$ cat src/rtl/lzc_pkg.sv
// Shared types and constants for the streaming leading-zero counter.
package lzc_pkg;

   typedef enum logic [1:0] {
      IDLE,
      ACCU,
      DONE
   } lzc_state_t;

   localparam int unsigned MODE_EARLY = 0;
   localparam int unsigned MODE_ONES  = 1;

   // Width needed to hold a count of 0..width*word inclusive.
   function automatic int unsigned lzc_zw(input int unsigned width, input int unsigned word);
      return $clog2(width * word + 1);
   endfunction

endpackage

$ cat src/rtl/lzc_beat_enc.sv
// Combinational per-beat priority encoder: leading zeros of one beat.
module lzc_beat_enc #(
   parameter int unsigned WIDTH = 8
) (
   input  logic [WIDTH-1:0]             operand,
   input  logic                         invert,
   output logic [$clog2(WIDTH+1)-1:0]   count,
   output logic                         nz
);

   localparam int unsigned CW = $clog2(WIDTH + 1);

   logic [WIDTH-1:0] op;

   // Scan LSB upward so the highest set bit is the one that sticks.
   always_comb begin
      op    = invert ? ~operand : operand;
      nz    = |op;
      count = CW'(WIDTH);
      for (int unsigned i = 0; i < WIDTH; i++) begin
         if (op[i]) begin
            count = CW'(WIDTH - 1 - i);
         end
      end
   end

endmodule

$ cat src/rtl/lzc_stream.sv
// Streaming leading-zero/one counter over a frame of WORD beats, MSB-first.
module lzc_stream
   import lzc_pkg::*;
#(
   parameter int unsigned WIDTH = 8,
   parameter int unsigned WORD  = 16,
   parameter int unsigned ZW    = lzc_zw(WIDTH, WORD)
) (
   input  logic             CLK,
   input  logic             RST,
   input  logic             IVALID,
   output logic             IREADY,
   input  logic [WIDTH-1:0] DATA,
   input  logic [1:0]       MODE,
   output logic [ZW-1:0]    ZEROS,
   output logic             ALLZERO,
   output logic             OVALID,
   input  logic             OREADY
);

   localparam int unsigned CW   = $clog2(WIDTH + 1);
   localparam int unsigned CNTW = $clog2(WORD);

   lzc_state_t       state;
   logic [ZW-1:0]    acc;
   logic             found;
   logic [1:0]       mode_q;
   logic [CNTW-1:0]  cnt;

   logic [CW-1:0]    beat_cnt;
   logic             beat_nz;
   logic             accept;
   logic [1:0]       mode_eff;
   logic [ZW-1:0]    acc_next;
   logic             found_next;
   logic             terminate;

   assign IREADY = (state != DONE);
   assign accept = IVALID && IREADY;

   lzc_beat_enc #(
      .WIDTH(WIDTH)
   ) u_enc (
      .operand(DATA),
      .invert (mode_eff[MODE_ONES]),
      .count  (beat_cnt),
      .nz     (beat_nz)
   );

   // First beat of a frame sees live MODE and a cleared accumulator, so both
   // cases share one next-value path.
   always_comb begin
      logic [ZW-1:0] acc_base;
      logic          found_base;
      mode_eff   = (state == IDLE) ? MODE : mode_q;
      acc_base   = (state == IDLE) ? '0 : acc;
      found_base = (state == IDLE) ? 1'b0 : found;
      acc_next   = found_base ? acc_base : acc_base + ZW'(beat_cnt);
      found_next = found_base | beat_nz;
      terminate  = (mode_eff[MODE_EARLY] && beat_nz && !found_base) ||
                   ((state == ACCU) && (cnt == CNTW'(WORD - 1)));
   end

   // Frame FSM, accumulator, beat counter and registered result.
   always_ff @(posedge CLK) begin
      if (RST) begin
         state   <= IDLE;
         acc     <= '0;
         found   <= 1'b0;
         mode_q  <= '0;
         cnt     <= '0;
         ZEROS   <= '0;
         ALLZERO <= 1'b0;
         OVALID  <= 1'b0;
      end else begin
         case (state)
            IDLE, ACCU: begin
               if (accept) begin
                  if (state == IDLE) begin
                     mode_q <= MODE;
                  end
                  acc   <= acc_next;
                  found <= found_next;
                  if (terminate) begin
                     state   <= DONE;
                     cnt     <= '0;
                     ZEROS   <= acc_next;
                     ALLZERO <= ~found_next;
                     OVALID  <= 1'b1;
                  end else begin
                     state <= ACCU;
                     cnt   <= cnt + 1'b1;
                  end
               end
            end
            DONE: begin
               if (OREADY) begin
                  state   <= IDLE;
                  ZEROS   <= '0;
                  ALLZERO <= 1'b0;
                  OVALID  <= 1'b0;
               end
            end
            default: state <= IDLE;
         endcase
      end
   end

endmodule

$ cat config.mk
export PLATFORM = ihp-sg13g2
export DESIGN_NAME = lzc_stream
export DESIGN_NICKNAME = d
export VERILOG_FILES = /design/src/rtl/lzc_pkg.sv /design/src/rtl/lzc_beat_enc.sv /design/src/rtl/lzc_stream.sv
export SDC_FILE = /design/constraint.sdc
export NUM_CORES = 1
export LEC_CHECK = 0
export ABC_AREA = 1
export BUFFER_PORTS_ARGS = -buffer_cell sg13g2_buf_2
export CAP_MARGIN = 20
export CORE_AREA = 20 20 110 113
export DETAILED_ROUTE_END_ITERATION = 8
export DIE_AREA = 0 0 130 133
export REMOVE_ABC_BUFFERS = 1
export SYNTH_ARGS = -nofsm -noshare
export SYNTH_HDL_FRONTEND = slang
export SYNTH_SLANG_ARGS = --single-unit
export TNS_END_PERCENT = 100
$ cat constraint.sdc
create_clock -name CLK -period 2.1 [get_ports CLK]
set_input_delay 0.21 -clock CLK [delete_from_list [all_inputs] [get_ports CLK]]
set_output_delay 0.21 -clock CLK [all_outputs]
set_load 0.05 [all_outputs]
==> results of run 1 <==
==> flip-flops by register name, summed over array words and instances (netlist names) <==
name     flops
acc          8
OVALID       1
ZEROS        8
state        2
found        1
mode_q       2
ALLZERO      1
cnt          4
==> path summary, 6_finish.rpt <==
path                 start  endpoint  depth (start not counted)
hold reg to reg   ZEROS[1]  ZEROS[1]                          2
setup / recovery  state[1]  ZEROS[7]                         22
setup reg to reg  state[1]  ZEROS[7]                         22
hold / removal         RST  ZEROS[2]                          2
==> metal layers <==
| layer | GRT usage | vias up | wire length [um] |
|---|---|---|---|
| Metal5 | 0 | - | 0 |
| Metal1 | - | 884 | - |
| Metal3 | 0.0647 | 12 | 2150 |
| Metal4 | 0 | 0 | 58 |
| Metal2 | 0.116 | 666 | 3300 |
==> synth_stat cells <==
| master | number |
|---|---|
| sg13g2_nand4_1 | 2 |
| sg13g2_nor4_1 | 2 |
| sg13g2_o21ai_1 | 17 |
| sg13g2_nor2b_1 | 5 |
| sg13g2_dfrbpq_1 | 27 |
| sg13g2_buf_1 | 6 |
| sg13g2_nor3_1 | 1 |
| sg13g2_inv_2 | 1 |
| sg13g2_nand3b_1 | 1 |
| sg13g2_nand2b_2 | 2 |
| sg13g2_nor2b_2 | 2 |
| sg13g2_nand2b_1 | 4 |
| sg13g2_a221oi_1 | 1 |
| sg13g2_tiehi | 1 |
| sg13g2_and2_1 | 3 |
| sg13g2_xnor2_1 | 5 |
| sg13g2_nand2_1 | 36 |
| sg13g2_inv_4 | 1 |
| sg13g2_and3_1 | 1 |
| sg13g2_inv_1 | 23 |
| sg13g2_nor2_1 | 19 |
| sg13g2_nand2_2 | 12 |
| sg13g2_nand3_1 | 14 |
| sg13g2_xor2_1 | 6 |
| sg13g2_nor2_2 | 1 |
| sg13g2_a21oi_1 | 27 |
==> cell usage in the layout, fill, tap and decap left out, types with 2 or more instances in the layout <==
master and count:
sg13g2_nor2b_2 2, sg13g2_nand2b_1 4, sg13g2_tiehi 27, sg13g2_nand2_1 32, sg13g2_nand3_1 14, sg13g2_nor2_2 2
sg13g2_buf_1 33, sg13g2_nand2_2 16, sg13g2_nand2b_2 2, sg13g2_dfrbpq_1 25, sg13g2_xor2_1 6, sg13g2_xnor2_1 5
sg13g2_nor4_1 2, sg13g2_o21ai_1 17, sg13g2_nand4_1 2, sg13g2_and2_1 2, sg13g2_nor2b_1 5, sg13g2_dfrbpq_2 2
sg13g2_a21oi_1 26, sg13g2_nor2_1 18, sg13g2_inv_1 24, sg13g2_buf_4 7, sg13g2_buf_2 27
==> where the power goes <==
group          internal, mW  switching, mW  total, mW
logic                 0.133          0.194      0.327
registers             0.744         0.0145      0.758
clock network        0.0894          0.102      0.192
total                 0.966          0.311       1.28
==> cells by family after synthesis <==
group	share of synthesized area
AO/OA/AOI/OAI	0.138
buffers and inverters	0.0623
flip-flops	0.441
XOR/XNOR	0.0532
AND/OR/NAND/NOR	0.303
other	0.00242
==> area by class of cell <==
| class | count | area (um^2) |
|---|---|---|
| multi-input combinational | 161 | 1510 |
| fill | 488 | 4020 |
| clock inverter | 1 | 5.44 |
| inverter | 25 | 143 |
| clock buffer | 5 | 72.6 |
| timing repair buffer | 63 | 537 |
| sequential | 27 | 1330 |
| tie | 27 | 196 |
==> critical path: stages, from the launching register on <==
cell and delay, ps:
sg13g2_dfrbpq_2 220, sg13g2_inv_4 30, sg13g2_nand2_2 60, sg13g2_nand2b_2 50, sg13g2_nand2_2 110, sg13g2_buf_2 120, sg13g2_xor2_1 110, sg13g2_and2_1 130
sg13g2_nand2_2 60, sg13g2_nand2_2 40, sg13g2_xnor2_1 90, sg13g2_nand3_1 140, sg13g2_nand2_2 70, sg13g2_nand2_2 50, sg13g2_nand2_2 50, sg13g2_nand2_2 70
sg13g2_nand2_2 40, sg13g2_nand3_1 110, sg13g2_nor2b_2 110, sg13g2_nand2_2 70, sg13g2_nand2_2 40, sg13g2_nand3_1 80, sg13g2_a21oi_1 80
==> per-stage QoR <==
| stage | TNS [ps] | worst slack (ps) | utilization | instance area [um^2] | instances |
|---|---|---|---|---|---|
| 6_report | 0 | 68.5 | 0.485 | 3790 | 309 |
| 5_1_grt | -550 | -131 | 0.485 | 3790 | 309 |
| 4_1_cts | 0 | 5.85 | 0.454 | 3540 | 284 |
| 3_5_place_dp | 0 | 19.4 | 0.443 | 3460 | 277 |
| 3_3_place_gp | 0 | 78.3 | 0.443 | 3460 | 277 |
| 2_1_floorplan | 0 | 184 | - | 3140 | 240 |
==> timing repair <==
action                                  4_1_cts  5_1_grt
endpoints found under the setup margin        1       13
pin swaps                                     1       14
setup buffers                                 1       25
gates resized for setup                       0       17
==> metrics.txt, run 1 <==
outcome=complete, no violations; Vias/cell=5.06; site row count=23; floorplan die height=133 um; Final Routed Wirelength=5510 um; capturing element type of the critical path=flop; sum of overflow across all layers after global routing=0; Pwr Total=1.28 mW; mean area per synthesized cell=13.6 um^2; worst hold-check path type=in2reg; period utilization=0.967; Avg WL per Cell=17.8 um; violation count after the first detailed-routing iteration=37; cell accounting for the most synthesized area=sg13g2_dfrbpq_1; startpoint class of the critical path=flop; well-tap cell count=0; Synth Cell Area=0.00300 mm^2; max-cap viol count=0; CP required=2170 ps; port buffer count=24; category of the critical setup timing path=reg2reg; crit path max fanout=6; pin slew with the least headroom to its limit=192 ps; arrival time reported for the critical path endpoint=2100 ps; clock sink total=27; I/O pin count=25; routed vias=1,562; number of antenna violations at the first check in global routing=0; number of antenna cells inserted=0; initial core utilization=0.384; First-pass DRT Iterations=4; worst skew pair latency=190 ps; reg-to-reg setup timing slack=70 ps; Core Region=0.00780 mm^2; CTS tree=done; maximum operating frequency=492 MHz; global-route wire length before repair=8550 um; Post-Syn Instances=220; RSZ-0062 raised after global routing=true; number of failing setup endpoints in the final timing report=0; Final Hold Vio Count=0; number of global-route vias before repair=1,487; smallest hold slack=184 ps; flip-flop and latch count after synthesis=27; buffer cell driving the clock tree root=sg13g2_buf_4; clock transition time at the flip-flop clock pins of the worst setup and hold paths=50 ps; Area Growth Syn to Fin=26.3%; hpwl dp=4240 um; Area contributors post-synth=sg13g2_dfrbpq_1 44%, sg13g2_nand2_1 8.7%, sg13g2_a21oi_1 8.2%; Num CTS Buffers=5; die area=0.0173 mm^2; global router's overall resource usage=0.0434; share of the synthesized area in the top cell type=0.441; number of distinct library cells after synthesis=26; clock period minus worst slack=2030 ps; layout cell share with drive strength beyond 1=0.204; largest net degree at the start of global routing=9; count of warnings emitted by yosys=1; overall die width=130 um; Final Max Tran Viols=0; pwr dens=337 mW/mm^2; share of the yosys chip area belonging to registers=0.441; relative slew slack=0.924; nets@finish=324; number of design rule violations left after detail routing=0; Antenna Nets Post-Route=0; pins over their fanout limit=0; Longest Clk Path Bufs=2; standby leakage power=264 nW; setup clock skew after layout=3.51 ps; weighted congestion at the end of routability-driven global placement=0.492; number of H-tree levels=2; worst-case vdd ir drop=1850 uV; Hold-fix buffers, CTS=0
Power figures use the tool's default switching activity.
==> run 2, diff against run 1 <==
CORE_AREA = 20 20 95 98   (was 20 20 110 113)
DIE_AREA = 0 0 115 118   (was 0 0 130 133)
PLACE_DENSITY = 0.84   (was default)
==> run 2 against run 1 <==
  * Maximum frequency is 1.7% lower
  * Clock-buffer cell count stayed put
  * Critical endpoint unchanged
  * Clock power hardly changed
  * Largest cell class unchanged
  * Setup slack worse by 34 ps
  * Routed wire length is 2.3% higher
  * First-iteration DRC count is 120% higher
  * Hold slack better by 21 ps
  * Clock skew is 1.6 ps higher
  * Non-clock buffer count is 8 lower
  * Total power is 0.80% lower
==> metrics.txt, run 2 (synthesis results as in run 1) <==
count of cells along the worst hold path=2 (unchanged); standby leakage power=117 nW (was 264 nW); smallest hold slack=205 ps (was 184 ps); Core Region=0.00534 mm^2 (was 0.00780 mm^2); clock transition time at the flip-flop clock pins of the worst setup and hold paths=50 ps (about the same); Avg WL per Cell=18.7 um (was 17.8 um); First-pass DRT Iterations=4 (unchanged); number of H-tree levels=2 (unchanged); clock sink total=27 (unchanged); number of global-route vias before repair=1,481 (was 1,487); sum of Metal4 wire segment lengths after detailed routing=213 um (was 58 um); setup clock skew after layout=5.06 ps (was 3.51 ps); registers with the most flip-flops=ZEROS x8, acc x8, cnt x4 (unchanged); outcome=complete, no violations (unchanged); initial core utilization=0.561 (was 0.384); Area Growth Syn to Fin=24.3% (was 26.3%); nets@finish=316 (was 324); max-cap viol count=0 (unchanged); well-tap cell count=0 (unchanged); capturing element type of the critical path=flop (unchanged); buffer cell driving the clock tree root=sg13g2_buf_4 (unchanged); Final Max Tran Viols=0 (unchanged); Vias/cell=5.27 (was 5.06); CP required=2170 ps (about the same); worst skew pair latency=190 ps (about the same); violation count after the first detailed-routing iteration=80 (was 37); number of filler instances in the final layout=271 (was 488); worst hold-check path type=in2reg (unchanged); number of failing setup endpoints in the final timing report=0 (unchanged); final design area excluding fillers=0.00373 mm^2 (was 0.00379 mm^2); crit path max fanout=6 (unchanged); port buffer count=24 (unchanged); I/O pin count=25 (unchanged); Antenna Nets Post-Route=0 (unchanged); CTS tree=done (unchanged); pin slew with the least headroom to its limit=244 ps (was 192 ps); global-route wire length before repair=8600 um (was 8550 um); period utilization=0.984 (was 0.967); placed inst area=0.00345 mm^2 (was 0.00346 mm^2); site row count=19 (was 23); floorplan die height=118 um (was 133 um); number of antenna violations at the first check in global routing=0 (unchanged); Reg2Reg Depth=22 (unchanged); category of the critical setup timing path=reg2reg (unchanged); Num CTS Buffers=5 (unchanged); setup slack after layout=34.0 ps (was 68.5 ps); number of design rule violations left after detail routing=0 (unchanged); post-layout instance count excluding filler cells=301 (was 309); Longest Clk Path Bufs=2 (unchanged); most common cell after layout, fill and taps aside=sg13g2_nand2_1 (was sg13g2_buf_1); global router's overall resource usage=0.0560 (was 0.0434); pwr dens=340 mW/mm^2 (was 337 mW/mm^2); worst-case vdd ir drop=5690 uV (was 1850 uV); overall die width=115 um (was 130 um); number of antenna cells inserted=0 (unchanged); Pwr Total=1.27 mW (was 1.28 mW); hpwl dp=4270 um (was 4240 um); core utilization of the finished layout=0.697 (was 0.485); commonest cells after routing, fill and taps aside=34 x sg13g2_nand2_1, 27 x sg13g2_tiehi, 26 x sg13g2_buf_2, 26 x sg13g2_buf_1 (was 33 x sg13g2_buf_1, 32 x sg13g2_nand2_1, 27 x sg13g2_tiehi, 27 x sg13g2_buf_2, 26 x sg13g2_a21oi_1); weighted congestion at the end of routability-driven global placement=0.453 (was 0.492); pins over their fanout limit=0 (unchanged); Hold-fix buffers, CTS=0 (unchanged); total length of routed Metal3 wires=1920 um (was 2150 um); clock period minus worst slack=2070 ps (was 2030 ps); relative slew slack=0.903 (was 0.924); sum of overflow across all layers after global routing=0 (unchanged); worst slack, placed=58.6 ps (was 19.4 ps); maximum operating frequency=484 MHz (was 492 MHz); RSZ-0062 raised after global routing=true (unchanged); top sig layer=Metal4 (unchanged); wire length on Metal2=3510 um (was 3300 um); die area=0.0136 mm^2 (was 0.0173 mm^2); startpoint class of the critical path=flop (unchanged); accumulated negative setup slack=0 ps (unchanged); layout cell share with drive strength beyond 1=0.206 (was 0.204); total instance count after detailed placement=276 (was 277); largest net degree at the start of global routing=9 (unchanged); routed vias=1,587 (was 1,562); Final Routed Wirelength=5640 um (was 5510 um); arrival time reported for the critical path endpoint=2140 ps (was 2100 ps); Final Hold Vio Count=0 (unchanged)
run 2: path summary, 6_finish.rpt:
check | start | end | slack, ps
max | state[1] | ZEROS[7] | 30
min | RST | state[0] | 200
max reg2reg | state[1] | ZEROS[7] | 30
min reg2reg | ZEROS[2] | ZEROS[2] | 300
run 2: what timing repair did:
action,4_1_cts,5_1_grt
endpoints found under the setup margin,0,13
gates resized for setup,0,15
setup buffers,0,19
run 2: layout make-up:
type,instances,area [um^2],area share
Clock inverter,1,5.44,0.00146
Sequential cell,27,1330,0.356
Tie cell,27,196,0.0526
Inverter,25,145,0.0389
Clock buffer,5,72.6,0.0195
Timing Repair Buffer,55,477,0.128
Multi-Input combinational cell,161,1500,0.404
run 2: worst max-delay path: stages (launching register included):
cell,delay [ps]
sg13g2_dfrbpq_2,220
sg13g2_inv_4,40
sg13g2_nand2_2,60
sg13g2_nand2b_2,60
sg13g2_nand2_2,110
sg13g2_buf_8,110
sg13g2_xor2_1,90
sg13g2_and2_2,130
sg13g2_nand2_2,70
sg13g2_nand2_2,40
sg13g2_xnor2_1,100
sg13g2_nand3_1,130
sg13g2_nand2_2,70
sg13g2_nand2_2,50
sg13g2_nand2_2,50
sg13g2_nand2_2,60
sg13g2_nand2_2,40
sg13g2_nand3_1,110
sg13g2_nor2b_2,110
sg13g2_nand2_2,80
sg13g2_nand2_2,50
sg13g2_nand3_1,80
sg13g2_a21oi_1,90
run 2: layer usage:
| layer | global-route usage | vias to the layer above |
|---|---|---|
| Metal1 | - | 867 |
| Metal2 | 0.152 | 679 |
| Metal3 | 0.0790 | 41 |
| Metal4 | 0 | 0 |
| Metal5 | 0 | - |
run 2: where the power goes:
part           internal, mW  switching, mW  total, mW
combinational         0.125          0.192      0.317
clock                0.0894          0.101      0.191
sequential            0.744         0.0154      0.759
==> run 3, diff against run 2 <==
ABC_AREA = default   (was 1)
CORE_AREA = 20 20 102 105   (was 20 20 95 98)
DIE_AREA = 0 0 122 125   (was 0 0 115 118)
PLACE_DENSITY = 0.82   (was 0.84)
==> run 3 against run 2 <==
  * Largest cell class unchanged
  * Total power is 14% lower
  * Flip-flop and latch count is the same
  * Synthesized cell count up 21%
  * Clock-buffer cell count unchanged
  * Routed wire length up 17%
  * Sequential share of layout area decreased by 3.0 points
  * Maximum frequency rose by 7.7%
  * Area after synthesis increased by 20%
  * Hold slack worse by 5.5 ps
  * Non-clock buffer count fell by 18
==> metrics.txt, run 3 <==
outcome=complete, no violations (unchanged); well-tap cell count=0 (unchanged); total length of routed Metal3 wires=2840 um (was 1920 um); registers with the most flip-flops=ZEROS x8, acc x8, cnt x4 (unchanged); commonest cells in the netlist=27 x sg13g2_dfrbpq_1, 25 x sg13g2_nand2_1, 24 x sg13g2_nor2_1 (was 36 x sg13g2_nand2_1, 27 x sg13g2_a21oi_1, 27 x sg13g2_dfrbpq_1); core utilization of the finished layout=0.627 (was 0.697); number of failing setup endpoints in the final timing report=0 (unchanged); Final Max Tran Viols=0 (unchanged); count of warnings emitted by yosys=1 (unchanged); cell accounting for the most synthesized area=sg13g2_dfrbpq_1 (unchanged); worst hold-check path type=in2reg (unchanged); share of the yosys chip area belonging to registers=0.368 (was 0.441); Avg WL per Cell=20.4 um (was 18.7 um); pin slew with the least headroom to its limit=388 ps (was 244 ps); Area Growth Syn to Fin=13.0% (was 24.3%); category of the critical setup timing path=reg2reg (unchanged); pins over their fanout limit=0 (unchanged); hold path startpoint=RST (unchanged); site row count=21 (was 19); routed vias=1,979 (was 1,587); share of the synthesized area in the top cell type=0.368 (was 0.441); hpwl dp=5360 um (was 4270 um); worst slack, placed=204 ps (was 58.6 ps); global-route wire length before repair=11,100 um (was 8600 um); buffer cell driving the clock tree root=sg13g2_buf_4 (unchanged); CTS tree=done (unchanged); nets@finish=339 (was 316); number of global-route vias before repair=1,967 (was 1,481); period utilization=0.914 (was 0.984); top sig layer=Metal4 (unchanged); First-pass DRT Iterations=4 (unchanged); wire length on Metal2=3560 um (was 3510 um); worst-case vdd ir drop=4600 uV (was 5690 uV); relative slew slack=0.845 (was 0.903); Vias/cell=6.11 (was 5.27); Core Region=0.00648 mm^2 (was 0.00534 mm^2); arrival time reported for the critical path endpoint=2000 ps (was 2140 ps); Final Hold Vio Count=0 (unchanged); max-cap viol count=0 (unchanged); flip-flop and latch count after synthesis=27 (unchanged); Num CTS Buffers=5 (unchanged); clock transition time at the flip-flop clock pins of the worst setup and hold paths=50 ps (about the same); Post-Syn Instances=267 (was 220); Longest Clk Path Bufs=2 (unchanged); Final Routed Wirelength=6620 um (was 5640 um); RSZ-0062 raised after global routing=false (was true); CTS-repair resized insts=0 (unchanged); total area of sequential cells=0.00132 mm^2 (was 0.00133 mm^2); overall die width=122 um (was 115 um); number of distinct library cells after synthesis=31 (was 26); sum of overflow across all layers after global routing=0 (unchanged); multi-input logic area=0.00205 mm^2 (was 0.00150 mm^2); setup clock skew after layout=2.96 ps (was 5.06 ps); Antenna Nets Post-Route=0 (unchanged); worst flop-to-flop path startpoint=state[1] (unchanged); accumulated negative setup slack=0 ps (unchanged); sum of Metal4 wire segment lengths after detailed routing=215 um (was 213 um); maximum operating frequency=521 MHz (was 484 MHz); Hold-fix buffers, CTS=0 (unchanged); standby leakage power=162 nW (was 117 nW); crit path max fanout=8 (was 6); crit path from=state[1] (unchanged); leading register cell type out of synthesis=sg13g2_dfrbpq_1 (unchanged); most common cell in the netlist=sg13g2_dfrbpq_1 (was sg13g2_nand2_1); layout cell share with drive strength beyond 1=0.105 (was 0.206); violation count after the first detailed-routing iteration=95 (was 80); Synth Cell Area=0.00359 mm^2 (was 0.00300 mm^2); smallest hold slack=199 ps (was 205 ps); clock sink total=27 (unchanged); Area contributors post-synth=sg13g2_dfrbpq_1 37%, sg13g2_a21oi_1 5.6%, sg13g2_nand2_1 5.1% (was sg13g2_dfrbpq_1 44%, sg13g2_nand2_1 8.7%, sg13g2_a21oi_1 8.2%); I/O pin count=25 (unchanged); largest net degree at the start of global routing=9 (unchanged); number of antenna cells inserted=0 (unchanged); global router's overall resource usage=0.0630 (was 0.0560); port buffer count=24 (unchanged); initial core utilization=0.555 (was 0.561); capturing element type of the critical path=flop (unchanged); CP required=2180 ps (was 2170 ps); die area=0.0153 mm^2 (was 0.0136 mm^2); pwr dens=268 mW/mm^2 (was 340 mW/mm^2); worst skew pair latency=190 ps (about the same); number of design rule violations left after detail routing=0 (unchanged); floorplan die height=125 um (was 118 um); startpoint class of the critical path=flop (unchanged); number of filler instances in the final layout=370 (was 271); commonest cells after routing, fill and taps aside=27 x sg13g2_dfrbpq_1, 27 x sg13g2_tiehi, 25 x sg13g2_nand2_1, 24 x sg13g2_nor2_1, 24 x sg13g2_buf_2 (was 34 x sg13g2_nand2_1, 27 x sg13g2_tiehi, 26 x sg13g2_buf_2, 26 x sg13g2_buf_1); setup slack after layout=181 ps (was 34.0 ps); number of antenna violations at the first check in global routing=0 (unchanged); mean area per synthesized cell=13.5 um^2 (was 13.6 um^2); clock period minus worst slack=1920 ps (was 2070 ps); number of H-tree levels=2 (unchanged); weighted congestion at the end of routability-driven global placement=0.498 (was 0.453); Post-CTS Setup Inserts=0 (unchanged)
run 3: changes by cell type in the layout (fill, tap and decap cells not counted), sizes merged, moves of 7 or more:
cell | before | now
buf | 60 | 42
nand2 | 48 | 25
a22oi | 0 | 7
nor3 | 1 | 10
nand4 | 2 | 14
a21o | 0 | 12
mux2 | 0 | 7
run 3: final timing paths:
check,endpoint,depth (start not counted),slack (ps)
setup / recovery,ZEROS[3],9,180
hold / removal,mode_q[0],2,200
setup reg to reg,ZEROS[3],9,180
hold reg to reg,ZEROS[5],2,300
run 3: stage by stage:
stage / total power, mW / cells / cell area (um^2)
floorplan: 0.844 / 281 / 3670
global placement: 0.895 / 318 / 3980
detailed placement: 0.899 / 318 / 3980
CTS: 1.09 / 324 / 4060
global route: 1.13 / 324 / 4060
finish: 1.09 / 324 / 4060
run 3: kinds of logic after synthesis:
logic type             count (synthesis)  synth area share
flip-flops                            27             0.368
other                                  1           0.00202
AO/OA/AOI/OAI                         65             0.186
AND/OR/NAND/NOR                      136             0.348
buffers and inverters                 31            0.0601
multiplexers                           7            0.0359
run 3: power breakdown:
group          switching, mW  internal [mW]  total [mW]
Clock                  0.105         0.0895       0.195
Combinational          0.107         0.0595       0.166
Sequential            0.0101          0.715       0.725
run 3: final cells by class:
| type | count | share of cell area |
|---|---|---|
| Multi-Input combinational cell | 208 | 0.504 |
| Sequential cell | 27 | 0.326 |
| Timing Repair Buffer | 37 | 0.0769 |
| Tie cell | 27 | 0.0483 |
| Inverter | 19 | 0.0255 |
| Clock buffer | 5 | 0.0179 |
| Clock inverter | 1 | 0.00134 |
run 3: worst max-delay path, cell delays in order, from the launching register on:
cell,delay (ps)
sg13g2_dfrbpq_1,230
sg13g2_nor2_2,90
sg13g2_mux2_2,260
sg13g2_buf_1,150
sg13g2_or4_1,230
sg13g2_and2_2,110
sg13g2_o21ai_1,250
sg13g2_nand3_1,170
sg13g2_a221oi_1,180
sg13g2_a21o_1,130
run 3: layer usage:
layer	vias up	GRT usage
Metal4	0	0.000608
Metal1	1058	-
Metal5	-	0
Metal3	52	0.0983
Metal2	869	0.159
